===== src/rtl/fwd_hazard_unit_pkg.sv =====
// fwd_hazard_unit_pkg: shared types and helpers for the EX-stage forwarding/hazard unit
package fwd_hazard_unit_pkg;
  localparam int DEF_REG_ADDR_W = 5;
  localparam int DEF_CNT_W = 32;
  typedef enum logic [1:0] {
    FWD_RF  = 2'b00,
    FWD_WB  = 2'b01,
    FWD_MEM = 2'b10
  } fwd_sel_t;
  typedef struct packed {
    logic                      valid;
    logic [DEF_REG_ADDR_W-1:0] rd;
    logic                      regwrite;
    logic                      memread;
  } sb_entry_t;
  localparam sb_entry_t SB_EMPTY = '0;
  function automatic logic sb_match(input logic [DEF_REG_ADDR_W-1:0] r, input sb_entry_t x);
    return x.valid & x.regwrite & (x.rd == r) & (r != '0);
  endfunction
  // a load in EX cannot supply data yet, so only a MEM-stage match can cover it
  function automatic fwd_sel_t next_sel(input logic use_r, input logic [DEF_REG_ADDR_W-1:0] r,
                                        input sb_entry_t e, input sb_entry_t m);
    return !use_r ? FWD_RF : (sb_match(r, e) & ~e.memread) ? FWD_MEM : sb_match(r, m) ? FWD_WB : FWD_RF;
  endfunction
endpackage


===== src/rtl/fwd_hazard_unit_if.sv =====
// fwd_hazard_unit_if: decoder-side inputs and forwarding/stall outputs of the hazard unit
interface fwd_hazard_unit_if
  import fwd_hazard_unit_pkg::*;
#(
  parameter int REG_ADDR_W = DEF_REG_ADDR_W,
  parameter int CNT_W = DEF_CNT_W
);
  logic                  id_valid;
  logic [REG_ADDR_W-1:0] id_rs1;
  logic [REG_ADDR_W-1:0] id_rs2;
  logic                  id_use_rs1;
  logic                  id_use_rs2;
  logic [REG_ADDR_W-1:0] id_rd;
  logic                  id_regwrite;
  logic                  id_memread;
  logic                  ex_flush;
  logic                  ext_stall;
  logic                  fwd_a_s1;
  logic                  fwd_a_s0;
  logic                  fwd_b_s1;
  logic                  fwd_b_s0;
  logic                  stall_ifid;
  logic                  bubble_idex;
  logic [CNT_W-1:0]      stall_count;
  modport master (
    output id_valid, id_rs1, id_rs2, id_use_rs1, id_use_rs2, id_rd, id_regwrite, id_memread,
           ex_flush, ext_stall,
    input  fwd_a_s1, fwd_a_s0, fwd_b_s1, fwd_b_s0, stall_ifid, bubble_idex, stall_count
  );
  modport slave (
    input  id_valid, id_rs1, id_rs2, id_use_rs1, id_use_rs2, id_rd, id_regwrite, id_memread,
           ex_flush, ext_stall,
    output fwd_a_s1, fwd_a_s0, fwd_b_s1, fwd_b_s0, stall_ifid, bubble_idex, stall_count
  );
endinterface


===== src/rtl/fwd_hazard_unit_sb_stage_reg.sv =====
// fwd_hazard_unit_sb_stage_reg: one scoreboard entry register with hold/clear/load controls
module fwd_hazard_unit_sb_stage_reg
  import fwd_hazard_unit_pkg::*;
(
  input  logic      clk,
  input  logic      reset,
  input  logic      hold,
  input  logic      clear,
  input  logic      load,
  input  sb_entry_t d,
  output sb_entry_t q
);
  always_ff @(posedge clk)
    q <= reset ? SB_EMPTY : hold ? q : clear ? SB_EMPTY : load ? d : q;
endmodule


===== src/rtl/fwd_hazard_unit.sv =====
// fwd_hazard_unit: EX/MEM shadow scoreboard driving registered forwarding selects and load-use stalls
module fwd_hazard_unit
  import fwd_hazard_unit_pkg::*;
#(
  parameter int REG_ADDR_W = DEF_REG_ADDR_W,
  parameter int CNT_W = DEF_CNT_W
) (
  input logic clk,
  input logic reset,
  fwd_hazard_unit_if.slave bus
);
  sb_entry_t             e_q, m_q, id_e;
  fwd_sel_t              a_q, b_q, a_d, b_d;
  logic [REG_ADDR_W-1:0] rs1, rs2;
  logic [CNT_W-1:0]      cnt_q;
  logic                  lu, stall, kill;
  logic                  unused_m_memread;
  assign unused_m_memread = m_q.memread;
  always_comb begin
    rs1 = bus.id_rs1;
    rs2 = bus.id_rs2;
    id_e = '{valid: bus.id_valid, rd: bus.id_rd, regwrite: bus.id_regwrite, memread: bus.id_memread};
    lu = bus.id_valid & e_q.memread &
         ((bus.id_use_rs1 & sb_match(rs1, e_q)) | (bus.id_use_rs2 & sb_match(rs2, e_q)));
    stall = lu & ~bus.ex_flush & ~bus.ext_stall & ~reset;
    kill = bus.ex_flush | stall;
    a_d = kill ? FWD_RF : next_sel(bus.id_use_rs1, rs1, e_q, m_q);
    b_d = kill ? FWD_RF : next_sel(bus.id_use_rs2, rs2, e_q, m_q);
  end
  fwd_hazard_unit_sb_stage_reg u_e (
    .clk(clk), .reset(reset), .hold(bus.ext_stall), .clear(kill), .load(1'b1), .d(id_e), .q(e_q)
  );
  // the branch or stalled load in EX always advances into MEM
  fwd_hazard_unit_sb_stage_reg u_m (
    .clk(clk), .reset(reset), .hold(bus.ext_stall), .clear(1'b0), .load(1'b1), .d(e_q), .q(m_q)
  );
  always_ff @(posedge clk)
    if (reset) begin
      a_q <= FWD_RF;
      b_q <= FWD_RF;
      cnt_q <= '0;
    end else if (!bus.ext_stall) begin
      a_q <= a_d;
      b_q <= b_d;
      if (stall && !(&cnt_q)) cnt_q <= cnt_q + CNT_W'(1);
    end
  assign bus.fwd_a_s1 = a_q[1];
  assign bus.fwd_a_s0 = a_q[0];
  assign bus.fwd_b_s1 = b_q[1];
  assign bus.fwd_b_s0 = b_q[0];
  assign bus.stall_ifid = stall;
  assign bus.bubble_idex = stall;
  assign bus.stall_count = cnt_q;
endmodule


===== src/flat_wrapper.sv =====
// flat-port wrapper written by rule: the top's interface ports become plain ports
module fwd_hazard_unit_flat import fwd_hazard_unit_pkg::*;
#(
  parameter int REG_ADDR_W = DEF_REG_ADDR_W,
  parameter int CNT_W = DEF_CNT_W
)
  (clk, reset, bus_id_valid, bus_id_rs1, bus_id_rs2, bus_id_use_rs1, bus_id_use_rs2, bus_id_rd, bus_id_regwrite, bus_id_memread, bus_ex_flush, bus_ext_stall, bus_fwd_a_s1, bus_fwd_a_s0, bus_fwd_b_s1, bus_fwd_b_s0, bus_stall_ifid, bus_bubble_idex, bus_stall_count);
  fwd_hazard_unit_if #(.REG_ADDR_W(REG_ADDR_W), .CNT_W(CNT_W)) bus_i ();
  input logic clk;
  input logic reset;
  input wire logic [$bits(bus_i.id_valid)-1:0] bus_id_valid;
  input wire logic [$bits(bus_i.id_rs1)-1:0] bus_id_rs1;
  input wire logic [$bits(bus_i.id_rs2)-1:0] bus_id_rs2;
  input wire logic [$bits(bus_i.id_use_rs1)-1:0] bus_id_use_rs1;
  input wire logic [$bits(bus_i.id_use_rs2)-1:0] bus_id_use_rs2;
  input wire logic [$bits(bus_i.id_rd)-1:0] bus_id_rd;
  input wire logic [$bits(bus_i.id_regwrite)-1:0] bus_id_regwrite;
  input wire logic [$bits(bus_i.id_memread)-1:0] bus_id_memread;
  input wire logic [$bits(bus_i.ex_flush)-1:0] bus_ex_flush;
  input wire logic [$bits(bus_i.ext_stall)-1:0] bus_ext_stall;
  output wire logic [$bits(bus_i.fwd_a_s1)-1:0] bus_fwd_a_s1;
  output wire logic [$bits(bus_i.fwd_a_s0)-1:0] bus_fwd_a_s0;
  output wire logic [$bits(bus_i.fwd_b_s1)-1:0] bus_fwd_b_s1;
  output wire logic [$bits(bus_i.fwd_b_s0)-1:0] bus_fwd_b_s0;
  output wire logic [$bits(bus_i.stall_ifid)-1:0] bus_stall_ifid;
  output wire logic [$bits(bus_i.bubble_idex)-1:0] bus_bubble_idex;
  output wire logic [$bits(bus_i.stall_count)-1:0] bus_stall_count;
  assign bus_i.id_valid = bus_id_valid;
  assign bus_i.id_rs1 = bus_id_rs1;
  assign bus_i.id_rs2 = bus_id_rs2;
  assign bus_i.id_use_rs1 = bus_id_use_rs1;
  assign bus_i.id_use_rs2 = bus_id_use_rs2;
  assign bus_i.id_rd = bus_id_rd;
  assign bus_i.id_regwrite = bus_id_regwrite;
  assign bus_i.id_memread = bus_id_memread;
  assign bus_i.ex_flush = bus_ex_flush;
  assign bus_i.ext_stall = bus_ext_stall;
  assign bus_fwd_a_s1 = bus_i.fwd_a_s1;
  assign bus_fwd_a_s0 = bus_i.fwd_a_s0;
  assign bus_fwd_b_s1 = bus_i.fwd_b_s1;
  assign bus_fwd_b_s0 = bus_i.fwd_b_s0;
  assign bus_stall_ifid = bus_i.stall_ifid;
  assign bus_bubble_idex = bus_i.bubble_idex;
  assign bus_stall_count = bus_i.stall_count;
  fwd_hazard_unit #(.REG_ADDR_W(REG_ADDR_W), .CNT_W(CNT_W)) u_core (.clk(clk), .reset(reset), .bus(bus_i));
endmodule

===== config.mk =====
export PLATFORM = ihp-sg13g2
export DESIGN_NAME = fwd_hazard_unit_flat
export DESIGN_NICKNAME = d
export VERILOG_FILES = /design/src/rtl/fwd_hazard_unit_pkg.sv /design/src/rtl/fwd_hazard_unit_if.sv /design/src/rtl/fwd_hazard_unit_sb_stage_reg.sv /design/src/rtl/fwd_hazard_unit.sv /design/src/flat_wrapper.sv
export SDC_FILE = /design/constraint.sdc
export NUM_CORES = 1
export LEC_CHECK = 0
export BUFFER_PORTS_ARGS = -buffer_cell sg13g2_buf_2
export CELL_PAD_IN_SITES_DETAIL_PLACEMENT = 1
export CELL_PAD_IN_SITES_GLOBAL_PLACEMENT = 2
export CORE_UTILIZATION = 39
export DETAILED_ROUTE_END_ITERATION = 8
export PLACE_DENSITY_LB_ADDON = 0.1
export SETUP_SLACK_MARGIN = 0.3
export SLEW_MARGIN = 20
export SYNTH_ARGS = -nofsm -noshare
export SYNTH_HDL_FRONTEND = slang
export SYNTH_SLANG_ARGS = --single-unit

===== constraint.sdc =====
create_clock -name clk -period 3.62 [get_ports clk]
set_input_delay 0 -clock clk [delete_from_list [all_inputs] [get_ports clk]]
set_output_delay 0 -clock clk [all_outputs]
set_load 0.01 [all_outputs]

# After elaboration in Yosys (flattened, before gate mapping)
# Index checks and enable logic that the tools add are counted.
dict set report totals {
  ff_bits 51
  inputBits 24
  output_inout_bits 38
}
dict set report classes {
  mux 9
  add_sub_neg 1
  n_eq_ne 4
  bitwise 25
  n_reduce_logical 6
}
# cell count
set ops {}
lappend ops {{$add A32 B1 Y32 const B} 1}
lappend ops {{$reduce_and A32 Y1} 1}
lappend ops {{$eq A5 B5 Y1} 4}
lappend ops {{$and A1 B1 Y1} 19}
lappend ops {{$mux W2} 6}
lappend ops {{$reduce_bool A5 Y1} 2}
lappend ops {{$mux W8} 1}
lappend ops {{$not A1 Y1} 4}
lappend ops {{$mux W1} 2}
lappend ops {{$or A1 B1 Y1} 2}
lappend ops {{$reduce_and A2 Y1} 1}
lappend ops {{$logic_and A1 B1 Y1} 1}
lappend ops {{$logic_not A1 Y1} 1}

# Depth between registers and ports, before layout
# Gate-level depths: netlist of the first run.
dict set report depth {
  depth_word 11
  mapped_depth 9
  depth_no_buf 6
}

# Hierarchy
# From an unflattened synthesis of the first run, not the netlist that was laid out.
dict set report unflattened {
  cells_unflattened 338
  hier_area_um2 5628.2
}
# module cells_per_inst seq_area_each_um2 n_inst area_each_um2
set by_module_without_submodules {}
lappend by_module_without_submodules {fwd_hazard_unit 266 1763.6 1 4198.4}
lappend by_module_without_submodules {fwd_hazard_unit_sb_stage_reg 36 391.9 2 714.9}

# Worst setup path after synthesis of the first run
# OpenSTA, ideal clock, no wires.
dict set report synth_timing {
  path_type {register -> register}
  from {register u_core.u_e.q[2] (netlist bit)}
  to {register u_core.cnt_q[13], in the netlist u_core.bus.stall_count[13]}
  period_less_slack_ps 1409
  setup_ps 122
  required_time_ps 3498
  path_stages_with_launch 8
  arrival_ps 1287
  setup_slack_ps 2211
  path_buffers 1
  cell_sequence {dfrbpq_1 xor2_1 nor4_1 nand4_1 a221oi_1 buf_1 nor2b_1 mux2_1}
}
dict set report synth_via {
  elab_chain_len 11
  word_cells_on_any_way 15
  classes_between {2 x eq/ne; 11 x bitwise; 2 x reduce/logical}
}
# item line
set synth_lines {}
lappend synth_lines {{start, declared} fwd_hazard_unit_sb_stage_reg.sv:11} ;# output sb_entry_t q
lappend synth_lines {{start signal, assigned} fwd_hazard_unit_sb_stage_reg.sv:14} ;# q <= reset ? SB_EMPTY : hold ? q : clear ? SB_EMPTY : load ? d : q;
lappend synth_lines {{$eq A5 B5 Y1} fwd_hazard_unit_pkg.sv:18} ;# return x.valid & x.regwrite & (x.rd == r) & (r != '0);
lappend synth_lines {{$and A1 B1 Y1 (2 in series)} fwd_hazard_unit_pkg.sv:18}
lappend synth_lines {{$and A1 B1 Y1} fwd_hazard_unit.sv:24} ;# ((bus.id_use_rs1 & sb_match(rs1, e_q)) | (bus.id_use_rs2 & sb_match(rs2, e_q)));
lappend synth_lines {{$or A1 B1 Y1 *} fwd_hazard_unit.sv:24}
lappend synth_lines {{$and A1 B1 Y1 *} fwd_hazard_unit.sv:23} ;# lu = bus.id_valid & e_q.memread &
lappend synth_lines {{$and A1 B1 Y1 * (3 in series)} fwd_hazard_unit.sv:25} ;# stall = lu & ~bus.ex_flush & ~bus.ext_stall & ~reset;
lappend synth_lines {{$logic_and A1 B1 Y1 *} fwd_hazard_unit.sv:45} ;# if (stall && !(&cnt_q)) cnt_q <= cnt_q + CNT_W'(1);
lappend synth_lines {{$reduce_and A2 Y1 (no line) *} -}
lappend synth_lines {{end signal, assigned} fwd_hazard_unit.sv:45}
lappend synth_lines {{end, declared} fwd_hazard_unit.sv:15} ;# logic [CNT_W-1:0] cnt_q;
# Every way passes the cells marked *; elsewhere a longest branch is shown, timed or not.
# A chain may end at the register's enable or synchronous reset.

# Final worst setup path of the first run
dict set report layout_timing {
  from {register u_core.u_e.q[0] (netlist bit)}
  to {register u_core.cnt_q[18], in the netlist u_core.bus.stall_count[18]}
}
dict set report layout_via {
  elab_chain_len 7
}
# item line
set layout_lines {}
lappend layout_lines {{$and A1 B1 Y1 (2 in series)} fwd_hazard_unit.sv:23}
lappend layout_lines {{$and A1 B1 Y1 (3 in series)} fwd_hazard_unit.sv:25}
lappend layout_lines {{$logic_and A1 B1 Y1} fwd_hazard_unit.sv:45}
lappend layout_lines {{$reduce_and A2 Y1 (no line)} -}
# No other way between the ends.

==> results of run 1 <==
==> path summary, 6_finish.rpt <==
check,slack (ps),cells past startpoint,startpoint,end
worst max-delay path,1750,7,u_core.u_e.q[0]$_SDFFE_PP0N_,u_core.bus.stall_count[18]$_SDFFE_PP0P_
worst min-delay path,30,3,bus_id_use_rs2,u_core.b_q[1]$_SDFFE_PP0N_
worst max register to register,1750,7,u_core.u_e.q[0]$_SDFFE_PP0N_,u_core.bus.stall_count[18]$_SDFFE_PP0P_
worst min register to register,290,2,u_core.b_q[0]$_SDFFE_PP0N_,u_core.b_q[0]$_SDFFE_PP0N_
==> flip-flops by register name (all words and copies together) (netlist names) <==
register	count
u_core.b_q	2
u_core.a_q	2
u_core.u_m.q	7
u_core.bus.stall_count	32
u_core.u_e.q	8
==> cells by family after synthesis <==
group / count (synthesis)
flops: 51
other cells: 1
compound gates: 47
simple gates: 176
mux: 18
buf+inv: 40
xor+xnor: 22
==> cells in the mapped netlist, drive strengths merged <==
| cell type | number |
|---|---|
| a21o | 9 |
| a21oi | 28 |
| a221oi | 2 |
| a22oi | 2 |
| and2 | 10 |
| and4 | 5 |
| buf | 19 |
| dfrbpq | 51 |
| inv | 21 |
| mux2 | 18 |
| nand2 | 29 |
| nand2b | 8 |
| nand3 | 26 |
| nand3b | 3 |
| nand4 | 14 |
| nor2 | 38 |
| nor2b | 17 |
| nor3 | 12 |
| nor4 | 11 |
| o21ai | 6 |
| or2 | 1 |
| or3 | 1 |
| or4 | 1 |
| tiehi | 1 |
| xnor2 | 6 |
| xor2 | 16 |
==> critical path: stages, from the launching register on <==
cell and delay [ps]:
dfrbpq_1 230, nand3b_1 140, nor4_1 220, nand4_1 250
a221oi_1 440, buf_1 250, nand3_1 110, a21oi_1 100
==> metrics by stage <==
| stage | hold WS, ps | worst slack (ps) | utilization (%) |
|---|---|---|---|
| after floorplan | 109 | 2210 | - |
| after global routing | 26.0 | 1580 | 50.1 |
| after global placement | 178 | 1870 | 47.8 |
| after detailed placement | 182 | 1810 | 47.8 |
| after CTS | 25.3 | 1790 | 50.1 |
| final | 28.8 | 1750 | 50.1 |
==> cell type report <==
class	count	share of cell area, %
clock inverter	5	0.406
clock buffer	9	1.95
inverter	21	1.70
sequential	51	37.3
timing repair buffer	92	12.8
tie	51	5.52
multi-input combinational	263	40.3
==> power breakdown <==
| group | internal [mW] | switching [mW] |
|---|---|---|
| Sequential | 0.764 | 0.00343 |
| Clock | 0.0959 | 0.127 |
| Combinational | 0.0255 | 0.0353 |
==> cells in the final DEF, fill, tap and decap left out, types with 2 or more instances in the layout <==
cell and instances:
nand2_1 29, buf_4 9, nand2b_1 8, nand3_1 26
a22oi_1 2, dfrbpq_1 51, a221oi_1 2, nor2_1 38
xor2_1 16, buf_2 61, nand4_1 14, and4_1 5
nor3_1 11, a21o_1 9, buf_1 22, dlygate4sd3_1 9
a21oi_1 28, mux2_1 18, and2_1 10, o21ai_1 6
tiehi 51, nor4_1 10, nand3b_1 3, inv_1 26
nor2b_1 17, xnor2_1 6
==> routing by layer <==
layer	global-route usage (%)	vias up	routed length, um
Metal3	11.2	22	5250
Metal2	17.5	1198	6390
Metal5	0	-	0
Metal4	0	0	81
Metal1	-	1475	-
==> metrics, run 1 <==
critical path type=register to register; largest family of logic cells by synthesized area=simple AND/OR/NAND/NOR gates; min Tclk post-route=1870 ps; DR DRC count=0; Pwr Density=157 mW/mm2; first-pass GRT wire length=18,800 um; Via density=5.48; Netlist cell types=30; Tot GR Track Use=6.99%; num rows=30; setup TNS=0 ps; status=completed; Worst-Margin Slew=433 ps; initial DRC count=124; post-synthesis compound-gate area fraction=8.64%; post-synth top area share=45.6%; TritonRoute pass-1 iters=4; CTS tree=built; Clock Sinks=51; die span in x=154 um; clk root buf=buf_4; register area=0.00250 mm2; share of cells above drive strength 1=14.6%; final antenna-violating net count=0; min-delay worst type=input port to register; DIE AREA=0.0236 mm2; post-CTS setup buffer count=0; IO Count=62; Post-CTS Resized=0; H-tree depth=3; Inserted Clock Buffers=9; Layout Skew=5.29 ps; wire per inst=23.8 um; Chip Height=154 um; sequential-to-total area share from yosys stat=45.6%; Post-Syn Instances=355; CP Max Fanout=8; max-fanout violation count=0; WL final=11,700 um; Fill cells=985; Placeable Area=0.0134 mm2; Final Non-Filler Cells=492; multiplexer area fraction after synthesis=5.96%; antenna violations before repair=0; grt total ovfl=0; area grow syn2layout=22.3%; Max rail drop VDD=2.78 mV; DPL Wire Length=9560 um; synth top area cells=dfrbpq_1 46%, mux2_1 6.0%, nor2_1 5.0%; FF+latch count, synth=51; Critical Path RT=3730 ps; Clk pin slew, worst setup/hold paths=50 ps; CTS Buffer Depth=2; Mapped Area=0.00548 mm2; crit path launch type=register; Placed Cells=469; tapcell count=0; worst-skew pair later-pin latency=240 ps; Final Cell Area=0.00671 mm2; largest net degree at the start of global routing=9; Max Freq=0.534 GHz; yosys warns=1; Ant. Diodes=0; Nets=513; DP Area=0.00640 mm2; max-cap violations=0; CP Data Arrival Time=1980 ps; area occupied by multi-input gates=0.00271 mm2; Buffers on Ports=61; Post-CTS Hold Fix Bufs=9; Crit. End Element=register; vias=2,695; Lkg Pwr=392 nW; initial core utilization=40.9%; mean post-synth cell area=15.4 um2; area leader, netlist=dfrbpq_1; Overall Power=1.05 mW; Slew Limit Headroom=82.7%; post-synthesis xor/xnor area fraction=5.83%; final setup fails=0; RePlAce Congestion=0.493; Slew Viols, Final=0; Fin. Hold Viols=0; unrepaired setup endpoints after global routing=false; number of global-route vias before repair=2,881; final period utilization=51.7%; simple-gate share of the synthesized area=28.9%
Note: power is estimated with default switching activity, not from simulation.
==> run 2: changes to the inputs <==
--- a/config.mk
+++ b/config.mk
@@ -8,7 +8,7 @@
 export BUFFER_PORTS_ARGS = -buffer_cell sg13g2_buf_2
 export CELL_PAD_IN_SITES_DETAIL_PLACEMENT = 1
 export CELL_PAD_IN_SITES_GLOBAL_PLACEMENT = 2
-export CORE_UTILIZATION = 39
+export CORE_UTILIZATION = 36
 export DETAILED_ROUTE_END_ITERATION = 8
 export PLACE_DENSITY_LB_ADDON = 0.1
 export SETUP_SLACK_MARGIN = 0.3
==> constraint.sdc (replaced) <==
create_clock -name clk -period 1.9 [get_ports clk]
set_input_delay 0 -clock clk [delete_from_list [all_inputs] [get_ports clk]]
set_output_delay 0 -clock clk [all_outputs]
set_load 0.01 [all_outputs]
==> run 2 against run 1 <==
Global-route usage decreased by 0.46 points. Design area increased by 3.5%. Final cell count increased by 4.3%. Worst hold slack got worse by 3.3 ps. Clock-buffer cell count unchanged. Via count increased by 3.2%. Clock skew increased by 2.7 ps. Clock power increased by 97%. Die area increased by 6.4%. Critical endpoint is now u_core.bus.stall_count[16]$_SDFFE_PP0P_. Total power increased by 92%.
==> metrics, run 2 (synthesis gave the netlist of run 1 again) <==
RePlAce Congestion=0.485 (was 0.493); DPL Wire Length=9320 um (was 9560 um); Overall Power=2.02 mW (was 1.05 mW); wire per inst=23.3 um (was 23.8 um); num rows=32 (was 30); pre-CTS setup slack=259 ps (was 1810 ps); IO Count=62 (unchanged); Worst-Margin Slew=237 ps (was 433 ps); Hold Crit Start=bus_ext_stall (was bus_id_use_rs2); slowest cell on the critical path=nor4_1 (was a221oi_1); Worst R2R Start=u_core.u_e.q[0]$_SDFFE_PP0N_ (unchanged); Slew Viols, Final=0 (unchanged); WL Metal2=7070 um (was 6390 um); max-cap violations=0 (unchanged); max reg flops=32 (unchanged); Fill cells=1,080 (was 985); top routing layer used=Metal4 (unchanged); initial core utilization=36.9% (was 40.9%); Inserted Clock Buffers=9 (unchanged); CP Data Arrival Time=1670 ps (was 1980 ps); worst-skew pair later-pin latency=240 ps (about the same); Fin. Hold Viols=0 (unchanged); DP Area=0.00645 mm2 (was 0.00640 mm2); grt total ovfl=0 (unchanged); initial DRC count=124 (unchanged); Final Cell Area=0.00694 mm2 (was 0.00671 mm2); Critical Path RT=2020 ps (was 3730 ps); DIE AREA=0.0251 mm2 (was 0.0236 mm2); first-pass GRT wire length=18,700 um (was 18,800 um); Max Freq=0.645 GHz (was 0.534 GHz); CP cell instances=nand3b_1 -> nor3_2 -> buf_1 -> and2_1 -> a22oi_1 -> buf_1 -> nor4_1 -> mux2_1 (was nand3b_1 -> nor4_1 -> nand4_1 -> a221oi_1 -> buf_1 -> nand3_1 -> a21oi_1); DR DRC count=0 (unchanged); critical path type=register to register (unchanged); Via density=5.42 (was 5.48); CTS Buffer Depth=2 (unchanged); H-tree depth=3 (unchanged); Nets=534 (was 513); clk root buf=buf_4 (unchanged); area grow syn2layout=26.6% (was 22.3%); final antenna-violating net count=0 (unchanged); die span in x=158 um (was 154 um); Slew Limit Headroom=90.6% (was 82.7%); Pwr Density=291 mW/mm2 (was 157 mW/mm2); vias=2,782 (was 2,695); CP Max Fanout=5 (was 8); Crit. End Element=register (unchanged); WHS Path Cells=3 (unchanged); Critical R2R Capture=u_core.bus.stall_count[16]$_SDFFE_PP0P_ (was u_core.bus.stall_count[18]$_SDFFE_PP0P_); Chip Height=158 um (was 154 um); final period utilization=81.6% (was 51.7%); Clk pin slew, worst setup/hold paths=60 ps (was 50 ps); Ant. Diodes=0 (unchanged); status=completed (unchanged); Metal4 wire len=112 um (was 81 um); Max rail drop VDD=3.16 mV (was 2.78 mV); Placeable Area=0.0149 mm2 (was 0.0134 mm2); setup slack, reg-to-reg=350 ps (was 1750 ps); max-fanout violation count=0 (unchanged); final setup fails=0 (unchanged); share of cells above drive strength 1=17.7% (was 14.6%); Clock Sinks=51 (unchanged); PnR worst setup slack=350 ps (was 1750 ps); largest net degree at the start of global routing=9 (unchanged); Critical Path Most Common Cell=buf_1; setup TNS=0 ps (unchanged); hold endpoint=u_core.a_q[1]$_SDFFE_PP0N_ (was u_core.b_q[1]$_SDFFE_PP0N_); TritonRoute pass-1 iters=4 (unchanged); min Tclk post-route=1550 ps (was 1870 ps); most common cell after layout, fill and taps aside=buf_2 (unchanged); most frequent cells in the layout=68 x buf_2, 51 x tiehi, 46 x dfrbpq_1, 38 x nor2_1, 35 x buf_1 (was 61 x buf_2, 51 x dfrbpq_1, 51 x tiehi, 38 x nor2_1, 29 x nand2_1); Buffers on Ports=61 (unchanged); Lkg Pwr=473 nW (was 392 nW); min-delay worst type=input port to register (unchanged); Tot GR Track Use=6.53% (was 6.99%); tapcell count=0 (unchanged); number of global-route vias before repair=2,953 (was 2,881); unrepaired setup endpoints after global routing=true (was false); max incr delay on CP=230 ps (was 440 ps); antenna violations before repair=0 (unchanged); WL Metal3=4750 um (was 5250 um); CTS tree=built (unchanged); R2R depth=8 (was 7); WL final=11,900 um (was 11,700 um); Layout Skew=7.94 ps (was 5.29 ps); crit path launch type=register (unchanged)
==> run 2: cell count changes in the layout (fill, tap and decap cells not counted), moves of 3 or more <==
cell and delta:
buf_1 +13, buf_2 +7, dfrbpq_1 -5, dfrbpq_2 +5, nor4_1 -3, nor4_2 +3
==> run 2: area by class of cell <==
class | instances | area, um2 | area share [%]
Clock buffer | 9 | 131 | 1.88
Clock inverter | 5 | 27.2 | 0.392
Inverter | 21 | 114 | 1.65
Multi-Input combinational cell | 263 | 2750 | 39.7
Sequential cell | 51 | 2510 | 36.1
Tie cell | 51 | 370 | 5.33
Timing Repair Buffer | 113 | 1030 | 14.9
==> run 2: how the worst max path moves through the flow <==
stage                                         endpoint  depth (start not counted)  slack (ps)                          from
5_1_grt        u_core.bus.stall_count[22]$_SDFFE_PP0P_                          8         220  u_core.u_e.q[0]$_SDFFE_PP0N_
4_1_cts        u_core.bus.stall_count[22]$_SDFFE_PP0P_                          8         320  u_core.u_e.q[6]$_SDFFE_PP0N_
3_5_place_dp    u_core.bus.stall_count[3]$_SDFFE_PP0P_                          7         260  u_core.u_e.q[3]$_SDFFE_PP0N_
3_3_place_gp    u_core.bus.stall_count[3]$_SDFFE_PP0P_                          7         270  u_core.u_e.q[3]$_SDFFE_PP0N_
2_1_floorplan  u_core.bus.stall_count[13]$_SDFFE_PP0P_                          7         490  u_core.u_e.q[2]$_SDFFE_PP0N_
6_report       u_core.bus.stall_count[16]$_SDFFE_PP0P_                          8         350  u_core.u_e.q[0]$_SDFFE_PP0N_
==> run 2: power breakdown <==
part | switching, mW | internal [mW] | total [mW]
Clock | 0.255 | 0.183 | 0.439
Combinational | 0.0686 | 0.0506 | 0.119
Sequential | 0.00622 | 1.46 | 1.46
Total | 0.330 | 1.69 | 2.02
==> run 2: routing by layer <==
| metal | GRT usage [%] | up-vias |
|---|---|---|
| Metal4 | 0 | 0 |
| Metal5 | 0 | - |
| Metal2 | 17.4 | 1232 |
| Metal1 | - | 1525 |
| Metal3 | 9.56 | 25 |
==> run 2: what timing repair did <==
| item | 4_1_cts | 5_1_grt |
|---|---|---|
| setup buffers | 7 | 6 |
| hold buffers | 10 | 0 |
| hold endpoints to repair | 10 | 0 |
| pin swaps | 5 | 14 |
| setup endpoints to repair | 13 | 37 |
| resized for setup | 2 | 14 |
==> run 2: stage by stage <==
step | utilization [%] | hold WS, ps | cells
detailed placement | 43.4 | 181 | 476
global placement | 43.4 | 178 | 476
floorplan | - | 109 | 405
finish | 46.7 | 25.5 | 513
global route | 46.7 | 23.1 | 513
CTS | 46.0 | 12.1 | 507
==> run 2: worst max-delay path, delay by kind of cell (launching register included) <==
| family | cells | cell delay, ps |
|---|---|---|
| and+or+nand+nor | 4 | 650 |
| DFF | 1 | 210 |
| AOI/OAI and AO/OA | 1 | 110 |
| buffers and inverters | 2 | 250 |
| muxes | 1 | 210 |
==> run 3: changes to the inputs <==
--- a/config.mk
+++ b/config.mk
@@ -5,10 +5,11 @@
 export SDC_FILE = /design/constraint.sdc
 export NUM_CORES = 1
 export LEC_CHECK = 0
+export ABC_AREA = 1
 export BUFFER_PORTS_ARGS = -buffer_cell sg13g2_buf_2
 export CELL_PAD_IN_SITES_DETAIL_PLACEMENT = 1
 export CELL_PAD_IN_SITES_GLOBAL_PLACEMENT = 2
-export CORE_UTILIZATION = 36
+export CORE_UTILIZATION = 32
 export DETAILED_ROUTE_END_ITERATION = 8
 export PLACE_DENSITY_LB_ADDON = 0.1
 export SETUP_SLACK_MARGIN = 0.3
==> constraint.sdc (replaced) <==
create_clock -name clk -period 1.4 [get_ports clk]
set_input_delay 0 -clock clk [delete_from_list [all_inputs] [get_ports clk]]
set_output_delay 0 -clock clk [all_outputs]
set_load 0.01 [all_outputs]
==> run 3 against run 2 <==
The run now ends with setup timing unresolved. Sequential power is 37% higher. Clock-buffer cell count is 2 higher. Worst setup slack worse by 710 ps. Register-to-register slack worse by 710 ps. Critical path depth is 6 higher. First-iteration DRC count is 89% higher. Fmax is 12% lower. Combinational power is 76% higher. Global-route usage is 1.2 points higher. Synthesized cell count is 23% higher. Critical path type unchanged. Largest cell class unchanged.
==> metrics, run 3 <==
status=finished, violations left (was completed); violated checks=setup timing; area leader, netlist=dfrbpq_1 (unchanged); CTS Buffer Depth=2 (unchanged); tapcell count=0 (unchanged); switch share=17.5% (was 16.3%); share of cells above drive strength 1=27.5% (was 17.7%); initial core utilization=32.9% (was 36.9%); area occupied by multi-input gates=0.00317 mm2 (was 0.00275 mm2); PnR worst setup slack=-364 ps (was 350 ps); multiplexer area fraction after synthesis=0% (was 5.96%); Pwr Density=327 mW/mm2 (was 291 mW/mm2); CP Data Arrival Time=1890 ps (was 1670 ps); Post-Syn Instances=437 (was 355); most used flip-flop cell after synthesis=dfrbpq_1 (unchanged); sequential-to-total area share from yosys stat=42.4% (was 45.6%); most common cell after layout, fill and taps aside=buf_1 (was buf_2); post-synthesis compound-gate area fraction=12.0% (was 8.64%); H-tree depth=3 (unchanged); Netlist cell types=28 (was 30); Max rail drop VDD=8.77 mV (was 3.16 mV); simple-gate share of the synthesized area=33.6% (was 28.9%); clk root buf=buf_4 (unchanged); Clock Sinks=51 (unchanged); Comb pwr share=7.4% (was 5.9%); Fill cells=1,343 (was 1,080); clock share of power=22.1% (was 21.7%); Critical Path RT=1530 ps (was 2020 ps); Layout Skew=11.1 ps (was 7.94 ps); final setup fails=46 (was 0); yosys warns=1 (unchanged); Fin. Hold Viols=0 (unchanged); Slew Limit Headroom=88.6% (was 90.6%); IO Count=62 (unchanged); min Tclk post-route=1760 ps (was 1550 ps); Mapped Area=0.00590 mm2 (was 0.00548 mm2); WL Metal3=7280 um (was 4750 um); Nets=717 (was 534); setup TNS=-10,760 ps (was 0 ps); Metal4 wire len=245 um (was 112 um); Crit. End Element=register (unchanged); max-cap violations=0 (unchanged); Chip Height=171 um (was 158 um); Crit. Startpoint=u_core.bus.stall_count[2]$_SDFFE_PP0P_ (was u_core.u_e.q[0]$_SDFFE_PP0N_); worst setup path endpoint=u_core.bus.stall_count[5]$_SDFFE_PP0P_ (was u_core.bus.stall_count[16]$_SDFFE_PP0P_); DPL Wire Length=13,100 um (was 9320 um); Worst-Margin Slew=285 ps (was 237 ps); Ant. Diodes=0 (unchanged); Slew Viols, Final=0 (unchanged); RePlAce Congestion=0.468 (was 0.485); final period utilization=126% (was 81.6%); vias=3,592 (was 2,782); first-pass GRT wire length=25,700 um (was 18,700 um); CP Max Fanout=8 (was 5); synth top area cells=dfrbpq_1 42%, nand2_1 8.6%, a21oi_1 6.5% (was dfrbpq_1 46%, mux2_1 6.0%, nor2_1 5.0%); number of global-route vias before repair=3,932 (was 2,953); WL Metal2=8820 um (was 7070 um); initial DRC count=234 (was 124); most frequent cells in the layout=117 x buf_1, 69 x buf_2, 52 x inv_1, 51 x tiehi, 50 x nand2_1 (was 68 x buf_2, 51 x tiehi, 46 x dfrbpq_1, 38 x nor2_1, 35 x buf_1); Worst R2R Start=u_core.bus.stall_count[2]$_SDFFE_PP0P_ (was u_core.u_e.q[0]$_SDFFE_PP0N_); Overall Power=2.83 mW (was 2.02 mW); Final Non-Filler Cells=698 (was 513); max-fanout violation count=0 (unchanged); post-synth top area share=42.4% (was 45.6%); setup slack, reg-to-reg=-360 ps (was 350 ps); CTS tree=built (unchanged); max reg flops=32 (unchanged); min-delay worst type=input port to register (unchanged); largest net degree at the start of global routing=9 (unchanged); pre-CTS setup slack=-370 ps (was 259 ps); critical path type=register to register (unchanged); num rows=35 (was 32); Via density=5.15 (was 5.42); DR DRC count=0 (unchanged); unrepaired setup endpoints after global routing=true (unchanged); Critical R2R Capture=u_core.bus.stall_count[5]$_SDFFE_PP0P_ (was u_core.bus.stall_count[16]$_SDFFE_PP0P_); Lkg Pwr=545 nW (was 473 nW); Placeable Area=0.0179 mm2 (was 0.0149 mm2); die span in x=171 um (was 158 um); post-synthesis xor/xnor area fraction=4.43% (was 5.83%); area grow syn2layout=46.8% (was 26.6%); count leader, synth=nand2_1 (was dfrbpq_1); final core utilization=48.4% (was 46.7%); TritonRoute pass-1 iters=4 (unchanged); wire per inst=23.4 um (was 23.3 um); Inserted Clock Buffers=9 (unchanged); Flop pwr share=70.5% (was 72.4%); final antenna-violating net count=0 (unchanged); largest family of logic cells by synthesized area=simple AND/OR/NAND/NOR gates (unchanged); Synth top cells by count=70 x nand2_1, 51 x dfrbpq_1, 51 x inv_1 (was 51 x dfrbpq_1, 38 x nor2_1, 29 x nand2_1); NetSw=497 uW (was 330 uW); R2R depth=14 (was 8); Buffers on Ports=61 (unchanged); FF+latch count, synth=51 (unchanged); Tot GR Track Use=7.74% (was 6.53%); Placed Cells=657 (was 476); mean post-synth cell area=13.5 um2 (was 15.4 um2); DIE AREA=0.0292 mm2 (was 0.0251 mm2); Max Freq=0.567 GHz (was 0.645 GHz); crit path launch type=register (unchanged); worst-skew pair later-pin latency=240 ps (about the same); register area=0.00252 mm2 (was 0.00251 mm2); antenna violations before repair=0 (unchanged); WL final=16,300 um (was 11,900 um); grt total ovfl=0 (unchanged); Clk pin slew, worst setup/hold paths=50 ps (was 60 ps); cell internal pwr=2.34 mW (was 1.69 mW)
run 3: changes by cell type after synthesis, sizes merged, moves of 9 or more:
cell / previous run / this run
nand2: 29 / 82
nand3: 26 / 42
a21o: 9 / 0
xor2: 16 / 4
mux2: 18 / 0
a21oi: 28 / 52
inv: 21 / 52
run 3: stage by stage:
step,hold WS [ps],instance area [um2]
2_1_floorplan,116,6370
3_3_place_gp,184,7790
3_5_place_dp,192,7790
4_1_cts,38.7,8360
5_1_grt,52.2,8660
6_report,51.3,8660
run 3: power by group through the flow:
stage                     combinational (mW)  clock (mW)  sequential (mW)
after floorplan                       0.0974           0             2.02
after global placement                 0.171           0             2.03
after detailed placement               0.176           0             2.03
after CTS                              0.200       0.657             2.00
after global routing                   0.236       0.707             2.00
final                                  0.209       0.625             2.00
run 3: routing by layer:
metal / vias up / GRT usage (%) / part of all wire, %
Metal2: 1601 / 19.3 / 54
Metal5: - / 0 / 0
Metal1: 1952 / - / -
Metal4: 0 / 0 / 1.5
Metal3: 39 / 12.3 / 45
run 3: cell type report:
type	instances	share of cell area, %
inverter	52	3.46
clock buffer	11	1.68
timing repair buffer	213	24.5
clock inverter	5	0.314
sequential	51	29.1
tie	51	4.27
multi-input combinational	315	36.6
run 3: worst max-delay path, cell delays in order, from the launching register on:
cell and delay (ps):
dfrbpq_2 200, inv_2 40, nor3_2 110, nand4_1 170, nor3_2 150, nand4_1 170
nor3_2 130, nand3_1 90, nor2_1 70, nand3_1 120, buf_8 140, buf_8 80
nand2_2 40, nand2b_1 70, and2_1 80
run 3: how the worst min path moves through the flow:
stage                    start                           end  depth (start not counted)
2_1_floorplan  bus_id_regwrite  u_core.u_e.q[1]$_SDFFE_PP0N_                          2
3_3_place_gp      bus_id_rd[0]  u_core.u_e.q[2]$_SDFFE_PP0N_                          3
3_5_place_dp      bus_id_rd[0]  u_core.u_e.q[2]$_SDFFE_PP0N_                          3
4_1_cts         bus_id_use_rs1    u_core.a_q[1]$_SDFFE_PP0N_                          3
5_1_grt         bus_id_use_rs1    u_core.a_q[1]$_SDFFE_PP0N_                          3
6_report        bus_id_use_rs1    u_core.a_q[1]$_SDFFE_PP0N_                          3
run 3: timing repair:
item,in CTS,in global routing
pin swaps,25,28
setup endpoints to repair,46,46
setup buffers,8,8
hold buffers,9,0
hold endpoints to repair,9,0
resized for setup,32,36
run 3: logic make-up (layout without fill, tap and decap cells):
logic type | count (synthesis) | in the layout
and+or+nand+nor | 227 | 227
AOI/OAI and AO/OA | 70 | 70
buffers and inverters | 70 | 281
DFF | 51 | 51
xor gates and xnor gates | 18 | 18
other | 1 | 51
